===== src/rtl/rgb_frame_writer_pkg.sv =====
// Shared types for the RGB332 frame writer: FSM states and word-FIFO entries.
package rgb_frame_writer_pkg;

  localparam int unsigned WORD_ADDR_W = 16;

  typedef enum logic [1:0] {
    IDLE,
    CAPTURE,
    FLUSH,
    SWAP
  } state_e;

  typedef struct packed {
    logic [WORD_ADDR_W-1:0] addr;
    logic [31:0]            data;
    logic [3:0]             be;
  } fifo_entry_t;

endpackage


===== src/rtl/rgb_frame_writer_word_fifo.sv =====
// Synchronous word FIFO; a push while full succeeds when a pop happens in the same cycle.
module word_fifo
  import rgb_frame_writer_pkg::*;
#(
  parameter int unsigned FIFO_DEPTH = 4
) (
  input  logic        clk,
  input  logic        rst,
  input  logic        push,
  input  fifo_entry_t din,
  input  logic        pop,
  output fifo_entry_t dout,
  output logic        full,
  output logic        empty
);

  localparam int unsigned AW = $clog2(FIFO_DEPTH);

  fifo_entry_t mem_q [FIFO_DEPTH];
  logic [AW:0] wr_ptr_q, wr_ptr_d;
  logic [AW:0] rd_ptr_q, rd_ptr_d;
  logic        do_push, do_pop;

  // Status flags, accepted push/pop and next pointers.
  always_comb begin
    empty    = (wr_ptr_q == rd_ptr_q);
    full     = (wr_ptr_q[AW] != rd_ptr_q[AW]) &&
               (wr_ptr_q[AW-1:0] == rd_ptr_q[AW-1:0]);
    do_pop   = pop && !empty;
    do_push  = push && (!full || do_pop);
    wr_ptr_d = wr_ptr_q + {{AW{1'b0}}, do_push};
    rd_ptr_d = rd_ptr_q + {{AW{1'b0}}, do_pop};
    dout     = mem_q[rd_ptr_q[AW-1:0]];
  end

  // Pointer registers.
  always_ff @(posedge clk or posedge rst) begin
    if (rst) begin
      wr_ptr_q <= '0;
      rd_ptr_q <= '0;
    end else begin
      wr_ptr_q <= wr_ptr_d;
      rd_ptr_q <= rd_ptr_d;
    end
  end

  // Entry storage; contents are only observed while non-empty.
  always_ff @(posedge clk) begin
    if (do_push) begin
      mem_q[wr_ptr_q[AW-1:0]] <= din;
    end
  end

endmodule


===== src/rtl/rgb_frame_writer.sv =====
// Packs RGB332 pixels into 32-bit words and writes them into a double-buffered
// frame store, swapping the displayed bank once a frame is fully committed.
module rgb_frame_writer
  import rgb_frame_writer_pkg::*;
#(
  parameter int unsigned PIXELS     = 160000,
  parameter int unsigned FIFO_DEPTH = 4
) (
  input  logic        clk,
  input  logic        reset,
  input  logic        frame_valid,
  input  logic        pixel_valid,
  input  logic [7:0]  pixel_data,
  input  logic [17:0] pixel_address,
  output logic [16:0] mem_addr,
  output logic [31:0] mem_wdata,
  output logic [3:0]  mem_be,
  output logic        mem_we,
  input  logic        mem_ready,
  input  logic        reader_busy,
  output logic        display_bank,
  output logic        frame_done,
  output logic        overflow
);

  state_e                 state_q, state_d;
  logic                   fv_q;
  logic                   write_bank_q, write_bank_d;
  logic                   display_bank_q, display_bank_d;
  logic                   overflow_q, overflow_d;
  logic                   frame_done_q, frame_done_d;
  logic [31:0]            pk_data_q, pk_data_d;
  logic [3:0]             pk_be_q, pk_be_d;
  logic [WORD_ADDR_W-1:0] pk_idx_q, pk_idx_d;

  logic                   fv_rise, fv_fall, in_range;
  logic [1:0]             lane;
  logic [WORD_ADDR_W-1:0] idx;
  logic [31:0]            merged_data, fresh_data;
  logic [3:0]             merged_be, fresh_be;
  logic                   push, pop, fifo_full, fifo_empty;
  fifo_entry_t            push_entry, head;

  word_fifo #(.FIFO_DEPTH(FIFO_DEPTH)) u_fifo (
    .clk   (clk),
    .rst   (reset),
    .push  (push),
    .din   (push_entry),
    .pop   (pop),
    .dout  (head),
    .full  (fifo_full),
    .empty (fifo_empty)
  );

  // Memory write port driven straight from the FIFO head; zero while idle.
  always_comb begin
    mem_we       = !fifo_empty;
    pop          = mem_we && mem_ready;
    mem_addr     = mem_we ? {write_bank_q, head.addr} : '0;
    mem_wdata    = mem_we ? head.data : '0;
    mem_be       = mem_we ? head.be : '0;
    display_bank = display_bank_q;
    frame_done   = frame_done_q;
    overflow     = overflow_q;
  end

  // Frame FSM, pixel packer and push generation.
  always_comb begin
    state_d        = state_q;
    write_bank_d   = write_bank_q;
    display_bank_d = display_bank_q;
    overflow_d     = overflow_q;
    frame_done_d   = 1'b0;
    pk_data_d      = pk_data_q;
    pk_be_d        = pk_be_q;
    pk_idx_d       = pk_idx_q;
    push           = 1'b0;
    push_entry     = '0;

    fv_rise  = frame_valid && !fv_q;
    fv_fall  = !frame_valid && fv_q;
    in_range = 32'(pixel_address) < PIXELS;
    lane     = pixel_address[1:0];
    idx      = pixel_address[17:2];

    merged_data = pk_data_q;
    merged_data[{lane, 3'b000} +: 8] = pixel_data;
    merged_be   = pk_be_q | (4'b0001 << lane);
    fresh_data  = '0;
    fresh_data[{lane, 3'b000} +: 8] = pixel_data;
    fresh_be    = 4'b0001 << lane;

    unique case (state_q)
      IDLE: begin
        if (fv_rise) begin
          state_d      = CAPTURE;
          write_bank_d = !display_bank_q;
          overflow_d   = 1'b0;
          pk_data_d    = '0;
          pk_be_d      = '0;
          pk_idx_d     = '0;
        end
      end
      CAPTURE: begin
        if (fv_fall) begin
          push       = (pk_be_q != '0);
          push_entry = '{addr: pk_idx_q, data: pk_data_q, be: pk_be_q};
          pk_data_d  = '0;
          pk_be_d    = '0;
          state_d    = FLUSH;
        end else if (pixel_valid && in_range) begin
          if ((pk_be_q != '0) && (idx != pk_idx_q)) begin
            // Only one push per cycle: the held word goes out now; a new pixel
            // landing in lane 3 stays held until the next word change or frame end.
            push       = 1'b1;
            push_entry = '{addr: pk_idx_q, data: pk_data_q, be: pk_be_q};
            pk_data_d  = fresh_data;
            pk_be_d    = fresh_be;
            pk_idx_d   = idx;
          end else if (lane == 2'd3) begin
            push       = 1'b1;
            push_entry = '{addr: idx, data: merged_data, be: merged_be};
            pk_data_d  = '0;
            pk_be_d    = '0;
            pk_idx_d   = idx;
          end else begin
            pk_data_d = merged_data;
            pk_be_d   = merged_be;
            pk_idx_d  = idx;
          end
        end
      end
      FLUSH: begin
        if (fifo_empty) begin
          state_d = SWAP;
        end
      end
      SWAP: begin
        if (!reader_busy) begin
          frame_done_d = 1'b1;
          if (!overflow_q) begin
            display_bank_d = write_bank_q;
          end
          state_d = IDLE;
        end
      end
      default: state_d = IDLE;
    endcase

    if (push && fifo_full && !pop) begin
      overflow_d = 1'b1;
    end
  end

  // State and datapath registers.
  always_ff @(posedge clk or posedge reset) begin
    if (reset) begin
      state_q        <= IDLE;
      // Held high so a frame already in progress at reset release is not captured.
      fv_q           <= 1'b1;
      write_bank_q   <= 1'b1;
      display_bank_q <= 1'b0;
      overflow_q     <= 1'b0;
      frame_done_q   <= 1'b0;
      pk_data_q      <= '0;
      pk_be_q        <= '0;
      pk_idx_q       <= '0;
    end else begin
      state_q        <= state_d;
      fv_q           <= frame_valid;
      write_bank_q   <= write_bank_d;
      display_bank_q <= display_bank_d;
      overflow_q     <= overflow_d;
      frame_done_q   <= frame_done_d;
      pk_data_q      <= pk_data_d;
      pk_be_q        <= pk_be_d;
      pk_idx_q       <= pk_idx_d;
    end
  end

endmodule


===== config.mk =====
export PLATFORM = ihp-sg13g2
export DESIGN_NAME = rgb_frame_writer
export DESIGN_NICKNAME = d
export VERILOG_FILES = /design/src/rtl/rgb_frame_writer_pkg.sv /design/src/rtl/rgb_frame_writer_word_fifo.sv /design/src/rtl/rgb_frame_writer.sv
export SDC_FILE = /design/constraint.sdc
export NUM_CORES = 1
export LEC_CHECK = 0
export ABC_AREA = 1
export BUFFER_PORTS_ARGS = -buffer_cell sg13g2_buf_2
export CAP_MARGIN = 20
export CORE_ASPECT_RATIO = 0.9
export CORE_MARGIN = 20
export CORE_UTILIZATION = 61
export CTS_BUF_LIST = sg13g2_buf_4 sg13g2_buf_8 sg13g2_buf_16
export DETAILED_ROUTE_END_ITERATION = 6
export GPL_TIMING_DRIVEN = 0
export PLACE_DENSITY = 0.83
export SLEW_MARGIN = 30
export SYNTH_ARGS = -nofsm -noshare
export SYNTH_HDL_FRONTEND = slang
export SYNTH_SLANG_ARGS = --single-unit

===== constraint.sdc =====
create_clock -name clk -period 1.5 [get_ports clk]
set_input_delay 0 -clock clk [delete_from_list [all_inputs] [get_ports clk]]
set_output_delay 0 -clock clk [all_outputs]
set_load 0.03 [all_outputs]

==> metrics.cfg, run 1 <==
[floorplanning]
die_w_microns=261
n_tap_cell=0
die_y_microns=239
pin_count=89
start_util_pct=63.1
rows=51
core_sq_mm=0.0425
dieArea_sq_mm=0.0623

[cts]
htreeDepth=3
cts_buffer_depth=3
cts_tree=done
numCtsBuffers=44
clk_pin_slew_worst_paths_ns=0.03
numClockSinks=273
clk_latency_ns=0.32
cts_root_buf=buf_8

[status]
violations=setup timing
status=complete, but fails checks

[logic_synthesis]
synth_top_area_share_pct=49.9
synth.avg_cell_area_sq_um=14.5
synth.area.top_cells=dfrbpq_1 (50%), nand2_1 (22%), nand2b_1 (3.7%)
synth-compound-area-share_pct=7.74
syn_area_sq_mm=0.0268
synth_comb_area_leader=simple AND/OR/NAND/NOR gates
yosys_warnings=1
ys_types=29
yosysSeqAreaShare_pct=49.9
synth_simple_gate_area_share_pct=29.6
synth_top_cell_by_area=dfrbpq_1
postSynthCellCount=1854
synthMuxAreaShare_pct=3.59
yosys.area_share.xor_xnor_pct=1.03
synth-seq-cells=273

[setup_path]
worst-r2r-setup-slack_ns=-0.48
crit_slowest_cell=dfrbpq_1
timing.rr.start=pk_idx_q[0]
critPathMostFrequentCell=nand2_2
path_cells=xor2_1, nor2_1, nand2_2, nor2_2, nand2_2, nand2_2, nand2_2, nand2_2, nand2_2, buf_1, nand4_1, buf_8, buf_2, buf_8, nand2_1, nand2_2
max_stage_delay_ns=0.21
required_ns=1.69
worstRegToRegCells=16
arrival_ns=2.17
cp-end-kind=register
regToRegEndpoint=u_fifo.mem_q[2][38]
cp-start-kind=register
crit_type=reg -> reg
path_max_fanout=8

[global_routing]
grt_start_max_net_pins=9
track_usage_pct=17.2
antenna_found_initial=0
grt-ovfl-total=0
grt_pass1_wl_microns=124000
grt_pass1_vias=15628

[routing]
wl_per_cell_microns=42.9
route.detailed.drc=0
totalWireLength_microns=105000
antenna_left=0
dr.first_iter.drc_count=2861
via_per_inst=7.40
vias=18034
drt_first_pass_iters=6

[cells_and_area]
layout_common_cells=nand2_2 (455), nand2_1 (354), dfrbpq_1 (256), tiehi (208), buf_2 (127)
fin_nets=2465
seq_area_sq_mm=0.0134
area_growth_pct=44.8
multiInputGateArea_sq_mm=0.0130
final_common_cell=nand2_2
post-route-util_pct=91.4
fillCellCount=755
drive_above_1_share_pct=36.5
final_cells=2438
antenna_cells=0

[hold_path]
min-delay-start=frame_valid
hold_depth=4
hp-class=in -> reg
hold_end=overflow

[power]
leakage_uw=0.760
ir_worst_vdd_v=0.0115
powerDensity_mw_per_mm2=741

[timing]
setup_slack_ns=-0.481
post-route-period-util_pct=132
finalClockSkew_ns=0.0114
slew_viol_final=0
tns_ns=-92.38
setup_viol=283
hold_violations=0
fin_crit_ns=1.98
max_freq_mhz=505
slew-limit-headroom_pct=82.2
tightest_slew_ns=0.446
hold_ws_ns=0.0642
grt_setup_unrepaired=true
drv_fanout=0

[place]
place_inst=2258
hpwl_microns=47400
post-place-ws_ns=-0.600
io_buffers=88
gp_congestion=0.504

[job]
cap_violations=0

-- cell families (layout without fill, tap and decap cells) --
group                  Yosys count  count (layout)
multiplexers                    53              53
other                            1             208
AND/OR/NAND/NOR               1044            1044
XOR/XNOR                        19              19
buffers and inverters          247             624
AO/OA/AOI/OAI                  217             217
flip-flops                     273             273
-- what timing repair did --
item,in CTS,in global routing
setup endpoints to repair,303,306
hold buffers,27,0
hold endpoints to repair,30,0
setup buffers,77,57
pin swaps,122,69
gates resized for setup,561,385
-- where the power goes --
part	total (uW)	switching, uW	internal (uW)
combinational	10300	6080	4240
sequential	11500	504	11000
clock	6910	2510	4400
total	28800	9100	19700
-- flip-flops by register name, summed over array words and instances, names as in the netlist --
name             count
write_bank_q         1
u_fifo.mem_q       208
pk_idx_q            16
pk_data_q           32
fv_q                 1
overflow             1
u_fifo.wr_ptr_q      3
display_bank         1
frame_done           1
u_fifo.rd_ptr_q      3
pk_be_q              4
state_q              2
-- worst max-delay path: cells and delay by family, from the launching register on --
| kind | cells | cell delay, ns |
|---|---|---|
| flip-flops | 1 | 0.21 |
| AND/OR/NAND/NOR | 11 | 1.02 |
| XOR/XNOR | 1 | 0.13 |
| buffers and inverters | 4 | 0.49 |
-- final cells by class --
cell class / count / area share [%]
Tie cell: 208 / 3.89
Sequential cell: 273 / 34.5
Inverter: 137 / 2.01
Timing Repair Buffer: 336 / 15.0
Clock buffer: 50 / 5.34
Clock inverter: 1 / 0.0140
Multi-Input combinational cell: 1333 / 33.4
Buffer: 100 / 5.81
-- metal layers --
metal | share of wire (%) | vias up | wire length (microns) | global-route usage (%)
Metal1 | - | 6967 | - | -
Metal3 | 39 | 2483 | 40700 | 25.3
Metal4 | 20 | 173 | 21100 | 3.31
Metal2 | 40 | 8411 | 41700 | 42.4
Metal5 | 1.1 | - | 1130 | 0.0219
-- synthesized netlist by cell type (all sizes together) --
cell type and n:
nand2 809, dfrbpq 273, inv 137, buf 110
nand2b 110, nor2 92, o21ai 82, a21oi 81
mux2 53, a22oi 52, nand3 16, xor2 13
nor2b 7, xnor2 6, nand4 5, nor4 3
a21o 2, nor3 2, tiehi 1
-- per-stage QoR --
| step | total power (uW) | area, sq um |
|---|---|---|
| 2_1_floorplan | 15500 | 28300 |
| 3_3_place_gp | 17300 | 29100 |
| 3_5_place_dp | 17900 | 29900 |
| 4_1_cts | 25600 | 36500 |
| 5_1_grt | 29200 | 38800 |
| 6_report | 28800 | 38800 |
-- worst max path at each step --
stage / from / end / slack, ns / depth (start not counted)
6_report: pk_idx_q[0] / u_fifo.mem_q[2][38] / -0.48 / 16
5_1_grt: pk_idx_q[0] / u_fifo.mem_q[0][3] / -0.50 / 16
4_1_cts: pk_idx_q[4] / u_fifo.mem_q[3][47] / -0.13 / 16
3_5_place_dp: pk_idx_q[5] / u_fifo.mem_q[3][47] / -0.60 / 19
3_3_place_gp: reset / u_fifo.wr_ptr_q[2] / -0.45 / 2
2_1_floorplan: reset / display_bank / 0.15 / 1
Note: power is estimated with default switching activity, not from simulation.
==> inputs of run 2 (changes only) <==
--- a/config.mk
+++ b/config.mk
@@ -5,16 +5,16 @@
 export SDC_FILE = /design/constraint.sdc
 export NUM_CORES = 1
 export LEC_CHECK = 0
-export ABC_AREA = 1
 export BUFFER_PORTS_ARGS = -buffer_cell sg13g2_buf_2
 export CAP_MARGIN = 20
 export CORE_ASPECT_RATIO = 0.9
 export CORE_MARGIN = 20
-export CORE_UTILIZATION = 61
+export CORE_UTILIZATION = 60
 export CTS_BUF_LIST = sg13g2_buf_4 sg13g2_buf_8 sg13g2_buf_16
+export CTS_CLUSTER_DIAMETER = 120
 export DETAILED_ROUTE_END_ITERATION = 6
 export GPL_TIMING_DRIVEN = 0
-export PLACE_DENSITY = 0.83
+export PLACE_DENSITY = 0.82
 export SLEW_MARGIN = 30
 export SYNTH_ARGS = -nofsm -noshare
 export SYNTH_HDL_FRONTEND = slang
==> run 2 against run 1 <==
Effect of this change: the flow still finishes with violations (setup timing); sequential power rose by 15%; clock-buffer cell count did not move; hold slack got worse by 0.0054 ns; clock skew rose by 0.0017 ns; synthesized area fell by 12%; largest power group unchanged.
==> metrics.cfg, run 2 <==
[status]
status=complete, but fails checks
violations=setup timing

[hold_path]
min-delay-start=pixel_address[9]
hp-class=in -> reg
hold_depth=4  ; unchanged

[timing]
setup_viol=303  ; +7.1%
fin_crit_ns=2.10  ; +0.115 ns
slew_viol_final=0  ; unchanged
hold_ws_ns=0.0588  ; -0.00543 ns
post-route-period-util_pct=140  ; +7.7 points
slew-limit-headroom_pct=83.0  ; +0.78 points
grt_setup_unrepaired=true
tightest_slew_ns=0.426  ; -0.0197 ns
max_freq_mhz=477  ; -5.5%
finalClockSkew_ns=0.0130  ; +0.00166 ns
hold_violations=0  ; unchanged
drv_fanout=0  ; unchanged
setup_slack_ns=-0.596  ; -0.115 ns

[place]
hpwl_microns=36500  ; -23%
post-place-ws_ns=-1.10  ; -0.503 ns
gp_congestion=0.485  ; -3.8%
io_buffers=86  ; -2.3%
place_inst=1396  ; -38%
place_area_sq_mm=0.0263  ; -12%

[cells_and_area]
final_area_sq_mm=0.0348  ; -10%
largest_reg_flops=208  ; unchanged
area_growth_pct=48.4
fillCellCount=671  ; -11%
drive_above_1_share_pct=35.6  ; -0.94 points
layout_common_cells=dfrbpq_1 (259), tiehi (208), buf_16 (135), mux2_1 (101), a21oi_2 (93)
final_cells=1600  ; -34%
antenna_cells=0  ; unchanged
fin_nets=1627  ; -34%
final_common_cell=dfrbpq_1

[power]
power_uw=30200  ; +5.0%
p_sw_uw=8170  ; -10%
clock_power_share_pct=23.2  ; -0.8 points
pwr-share-comb_pct=33.1  ; -2.8 points
power.share.switching_pct=27.0  ; -4.6 points
ir_worst_vdd_v=0.00739  ; -36%
leakage_uw=0.670  ; -12%
powerDensity_mw_per_mm2=868  ; +17%
seqPwrFrac_pct=43.7  ; +3.6 points
internal_power_uw=22000  ; +12%

[routing]
totalWireLength_microns=84700  ; -19%
antenna_left=0  ; unchanged
via_per_inst=7.80  ; +5.4%
dr.first_iter.drc_count=1668  ; -42%
route.detailed.drc=0  ; unchanged
vias=12478  ; -31%
drt_first_pass_iters=5  ; -1
wl_per_cell_microns=52.9  ; +23%

[logic_synthesis]
synth-seq-cells=273  ; unchanged
synth_commonest_cells=dfrbpq_1 (273), a21oi_1 (101), mux2_1 (101), nor2_1 (76), and2_1 (64)
postSynthCellCount=1028  ; -45%
ys_types=37  ; +28%
syn_area_sq_mm=0.0235  ; -12%
synth.avg_cell_area_sq_um=22.8  ; +58%
yosys_warnings=1  ; unchanged
ys.flop_type=dfrbpq_1
yosysMostFrequentCell=dfrbpq_1
synth_top_cell_by_area=dfrbpq_1
synth_top_area_share_pct=57.0  ; +7.1 points
synth.area.top_cells=dfrbpq_1 (57%), mux4_1 (8.4%), mux2_1 (7.8%)
yosysSeqAreaShare_pct=57.0  ; +7.1 points

[setup_path]
arrival_ns=2.26  ; +0.09 ns
required_ns=1.67  ; -0.02 ns
crit_slowest_cell=a22oi_1
crit_type=reg -> reg
max_stage_delay_ns=0.25  ; +0.04 ns
path_max_fanout=5  ; -3
cp-start-kind=register
critical_path.top_delay_family=compound AO/OA/AOI/OAI gates
path_cells=xor2_1, nor4_2, nand4_1, buf_2, buf_1, buf_4, a21oi_2, buf_2, buf_1, a22oi_1, a21oi_1
worstRegToRegCells=11  ; -5
path_buf_inv=5  ; +1
cp_num_cells=11  ; -5
crit_start=pk_idx_q[0]
cp-end-kind=register
timing.rr.start=pk_idx_q[0]

[floorplanning]
rows=48  ; -5.9%
n_tap_cell=0  ; unchanged
start_util_pct=62.2  ; -0.89 points
die_y_microns=228  ; -4.7%
core_sq_mm=0.0377  ; -11%
die_w_microns=248  ; -4.8%
pin_count=89  ; unchanged
dieArea_sq_mm=0.0565  ; -9.3%

[cts]
numCtsBuffers=44  ; unchanged
cts_tree=done
clk_pin_slew_worst_paths_ns=0.03  ; about the same
cts_root_buf=buf_8
cts_buffer_depth=3  ; unchanged
htreeDepth=3  ; unchanged
clk_latency_ns=0.32  ; about the same
numClockSinks=273  ; unchanged

[global_routing]
grt_pass1_wl_microns=102000  ; -18%
grt-ovfl-total=0  ; unchanged
grt_start_max_net_pins=9  ; unchanged
track_usage_pct=16.3  ; -0.89 points
antenna_found_initial=0  ; unchanged
grt_pass1_vias=11488  ; -26%

[job]
cap_violations=0  ; unchanged

==> run 2: cell types whose count changed after synthesis, moves of 13 or more <==
cell / change
mux2_1: +48
buf_1: -25
nand2_1: -778
and2_1: +64
nor2_2: +26
mux4_1: +52
nand2b_1: -97
buf_2: -13
o21ai_1: -51
a21oi_1: +21
inv_1: -83
==> run 2: final cells by class <==
class                      count  area (sq um)  area share (%)
inverter                      53           328           0.943
tie                          208          1510            4.34
clock inverter                 1          5.44          0.0156
multi-input combinational    624          9140            26.3
buffer                        58          1380            3.98
sequential                   273         13400            38.5
clock buffer                  50          2070            5.95
timing repair buffer         333          6970            20.0
==> run 2: worst reg2reg max path, delay by kind of cell, from the launching register on <==
family / cells / stage delay (ns)
flops: 1 / 0.20
buf+inv: 5 / 0.55
xor+xnor: 1 / 0.13
compound gates: 3 / 0.60
simple gates: 2 / 0.48
==> run 2: path summary, 6_finish.rpt <==
| kind | slack, ns | end |
|---|---|---|
| max in group asynchronous | 0.12 | pk_idx_q[11] |
| min | 0.06 | u_fifo.mem_q[2][43] |
| min reg2reg | 0.31 | u_fifo.mem_q[0][41] |
| min in group asynchronous | 0.38 | state_q[1] |
| max | -0.60 | u_fifo.mem_q[0][31] |
| max reg2reg | -0.60 | u_fifo.mem_q[0][31] |
==> run 2: cell families (layout without fill, tap and decap cells) <==
logic type                count (synthesis)  in the layout  synth area share [%]
DFF                                     273            273                  57.0
and+or+nand+nor                         240            240                  9.44
AOI/OAI and AO/OA                       206            206                  8.70
muxes                                   153            153                  16.3
buffers and inverters                   130            495                  7.02
xor gates and xnor gates                 25             25                  1.55
other                                     1            208                0.0309
==> run 2: per-layer routing <==
metal,track usage [%],routed length (microns)
Metal5,0,588
Metal4,2.58,13400
Metal3,23.5,32800
Metal2,41.6,38000
==> run 2: stage by stage <==
stage,TNS (ns),utilization [%]
after global routing,-129.37,92.3
after global placement,-85.18,68.3
after detailed placement,-195.77,69.7
after CTS,-40.74,88.1
final,-113.55,92.3
after floorplan,0,-
==> run 2: what timing repair did <==
item                                    4_1_cts  5_1_grt
endpoints found under the setup margin      312      319
hold buffers                                 28        0
resized for setup                           462      198
setup buffers                                94       72
endpoints found under the hold margin        56        0
pin swaps                                    53       39
==> run 2: power groups by stage <==
stage               registers [uW]  clock network (uW)  logic (uW)
finish                       13200                7000       10000
global route                 13300                7110       10300
CTS                          12900                6590        8490
detailed placement           12900                   0        6090
global placement             12800                   0        5780
floorplan                    12700                   0        4450
==> inputs of run 3 (changes only) <==
--- a/config.mk
+++ b/config.mk
@@ -9,12 +9,12 @@
 export CAP_MARGIN = 20
 export CORE_ASPECT_RATIO = 0.9
 export CORE_MARGIN = 20
-export CORE_UTILIZATION = 60
+export CORE_UTILIZATION = 54
 export CTS_BUF_LIST = sg13g2_buf_4 sg13g2_buf_8 sg13g2_buf_16
 export CTS_CLUSTER_DIAMETER = 120
 export DETAILED_ROUTE_END_ITERATION = 6
 export GPL_TIMING_DRIVEN = 0
-export PLACE_DENSITY = 0.82
+export PLACE_DENSITY = 0.78
 export SLEW_MARGIN = 30
 export SYNTH_ARGS = -nofsm -noshare
 export SYNTH_HDL_FRONTEND = slang
==> constraint.sdc (replaced) <==
create_clock -name clk -period 1.85 [get_ports clk]
set_input_delay 0 -clock clk [delete_from_list [all_inputs] [get_ports clk]]
set_output_delay 0 -clock clk [all_outputs]
set_load 0.03 [all_outputs]
==> run 3 against run 2 <==
Effect of this change: the flow still finishes with violations (setup timing); total power shrank 29%; first-iteration DRC count shrank 56%; flip-flop and latch count is the same; clock-buffer cell count is the same; sequential power shrank 20%; critical path depth grew 2; non-clock buffer count shrank 69; wire length shrank 38%; die area grew 9.2%; core utilization shrank 20 points; register-to-register slack gained 0.53 ns; critical endpoint is now u_fifo.mem_q[0][44]; largest power group unchanged; highest routed layer unchanged.
==> metrics.cfg, run 3 (same netlist as run 2, synthesis figures left out) <==
[routing]
totalWireLength_microns=52700  ; -38%
metal3_length_microns=22400  ; -32%
via_per_inst=6.39  ; -18%
dr.first_iter.drc_count=729  ; -56%
wl_per_cell_microns=34.4  ; -35%
vias=9782  ; -22%
drt-metal2-wl_microns=27500  ; -28%
antenna_left=0  ; unchanged
dr_wl_metal4_microns=2830  ; -79%
route.detailed.drc=0  ; unchanged
drt_first_pass_iters=5  ; unchanged

[setup_path]
critical_path.top_delay_family=buffers and inverters
arrival_ns=2.09  ; -0.17 ns
required_ns=2.02  ; +0.35 ns
max_stage_delay_ns=0.22  ; -0.03 ns
path_max_fanout=8  ; +3
cp-end-kind=register
path_buf_inv=7  ; +2
timing.rr.start=pk_idx_q[11]
cp-start-kind=register
crit_slowest_cell=nor4_2
crit_type=reg -> reg
crit_start=pk_idx_q[11]
worst-r2r-setup-slack_ns=-0.06  ; +0.53 ns
path_cells=xor2_1, nor4_2, nand4_1, buf_2, a221oi_1, buf_4, nor3_2, buf_8, buf_16, buf_16, buf_16, buf_16, a21oi_1
critPathMostFrequentCell=buf_16

[global_routing]
grtUsagemetal4_pct=0.0139  ; -2.6 points
grt_pass1_wl_microns=73700  ; -28%
track_usage_pct=10.3  ; -6.0 points
grt_start_max_net_pins=9  ; unchanged
antenna_found_initial=0  ; unchanged
grt-ovfl-total=0  ; unchanged
busiest_layer=Metal2
grtUsagemetal3_pct=16.4  ; -7.1 points
grt_pass1_vias=9617  ; -16%
metal2_usage_pct=25.7  ; -16 points

[cts]
cts_root_buf=buf_8
clk_latency_ns=0.31  ; about the same
numCtsBuffers=44  ; unchanged
numClockSinks=273  ; unchanged
htreeDepth=3  ; unchanged
cts_buffer_depth=3  ; unchanged
cts_tree=done
clk_pin_slew_worst_paths_ns=0.03  ; about the same

[status]
status=complete, but fails checks
violations=setup timing

[job]
cap_violations=0  ; unchanged

[cells_and_area]
fillCellCount=1580  ; +140%
antenna_cells=0  ; unchanged
drive_above_1_share_pct=24.0  ; -12 points
largest_reg_flops=208  ; unchanged
post-route-util_pct=72.6  ; -20 points
fin_nets=1558  ; -4.2%
layout_common_cells=dfrbpq_1 (271), tiehi (208), buf_2 (126), mux2_1 (101), buf_1 (77)
final_common_cell=dfrbpq_1
area_growth_pct=30.8

[floorplanning]
dieArea_sq_mm=0.0617  ; +9.2%
die_w_microns=260  ; +4.5%
die_y_microns=238  ; +4.5%
rows=51  ; +6.3%
pin_count=89  ; unchanged
core_sq_mm=0.0423  ; +12%
n_tap_cell=0  ; unchanged
start_util_pct=55.5  ; -6.7 points

[place]
gp_congestion=0.507  ; +4.6%
io_buffers=86  ; unchanged
hpwl_microns=36100  ; -0.86%

[timing]
setup_slack_ns=-0.0645  ; +0.532 ns
setup_viol=88  ; -71%
slew-limit-headroom_pct=87.1  ; +4.1 points
max_freq_mhz=522  ; +9.5%
hold_violations=0  ; unchanged
grt_setup_unrepaired=true
tns_ns=-2.45  ; +111.10 ns
tightest_slew_ns=0.323  ; -0.103 ns
slew_viol_final=0  ; unchanged
fin_crit_ns=1.91  ; -0.182 ns
drv_fanout=0  ; unchanged
post-route-period-util_pct=103  ; -36 points
finalClockSkew_ns=0.0106  ; -0.00243 ns
hold_ws_ns=0.0394  ; -0.0193 ns

[hold_path]
hp-class=in -> reg
min-delay-start=pixel_address[8]

[power]
leakage_uw=1.03  ; +54%
powerDensity_mw_per_mm2=695  ; -20%
ir_worst_vdd_v=0.00653  ; -12%

## run 3: tightest hold or removal path: stages
cell	delay, ns
buf_2	0.08
a22oi_1	0.07
buf_2	0.11
a21oi_1	0.06
## run 3: timing repair
item	4_1_cts	5_1_grt
hold endpoints to repair	56	0
pin swaps	12	26
endpoints found under the setup margin	270	217
cloned	0	0
setup buffers	15	42
hold buffers	27	0
gates resized for setup	79	123
## run 3: layout make-up
| cell class | instances | area (sq um) | area share, % |
|---|---|---|---|
| Sequential cell | 273 | 13400 | 43.6 |
| Multi-Input combinational cell | 624 | 8670 | 28.2 |
| Timing Repair Buffer | 247 | 3280 | 10.7 |
| Clock buffer | 50 | 2070 | 6.75 |
| Tie cell | 208 | 1510 | 4.92 |
| Buffer | 75 | 1480 | 4.82 |
| Inverter | 53 | 299 | 0.975 |
| Clock inverter | 1 | 5.44 | 0.0177 |
## run 3: final timing paths
| kind | endpoint | cells past startpoint |
|---|---|---|
| min in group asynchronous | pk_idx_q[5] | 4 |
| max reg2reg | u_fifo.mem_q[0][44] | 13 |
| min | u_fifo.mem_q[2][42] | 4 |
| min reg2reg | u_fifo.wr_ptr_q[2] | 1 |
| max in group asynchronous | pk_data_q[3] | 7 |
| max | u_fifo.mem_q[0][44] | 13 |
## run 3: stage by stage
stage | std cells | setup WS [ns] | total power (uW) | cell area (sq um)
final | 1531 | -0.0645 | 21300 | 30700
after CTS | 1491 | 0.00169 | 21000 | 29300
after floorplan | 1235 | 0.362 | 13900 | 25000
after global placement | 1321 | -0.128 | 15100 | 25700
after global routing | 1531 | -0.178 | 22000 | 30700
after detailed placement | 1398 | -0.827 | 15400 | 26300
## run 3: layer usage
metal / vias to the layer above / share of wire, %
Metal5: - / 0.049
Metal3: 400 / 42
Metal2: 4681 / 52
Metal4: 7 / 5.4
Metal1: 4694 / -
## run 3: where the power goes
group          switching, uW  internal [uW]
Sequential               613           9840
Combinational           2640           2870
Clock                   1800           3560
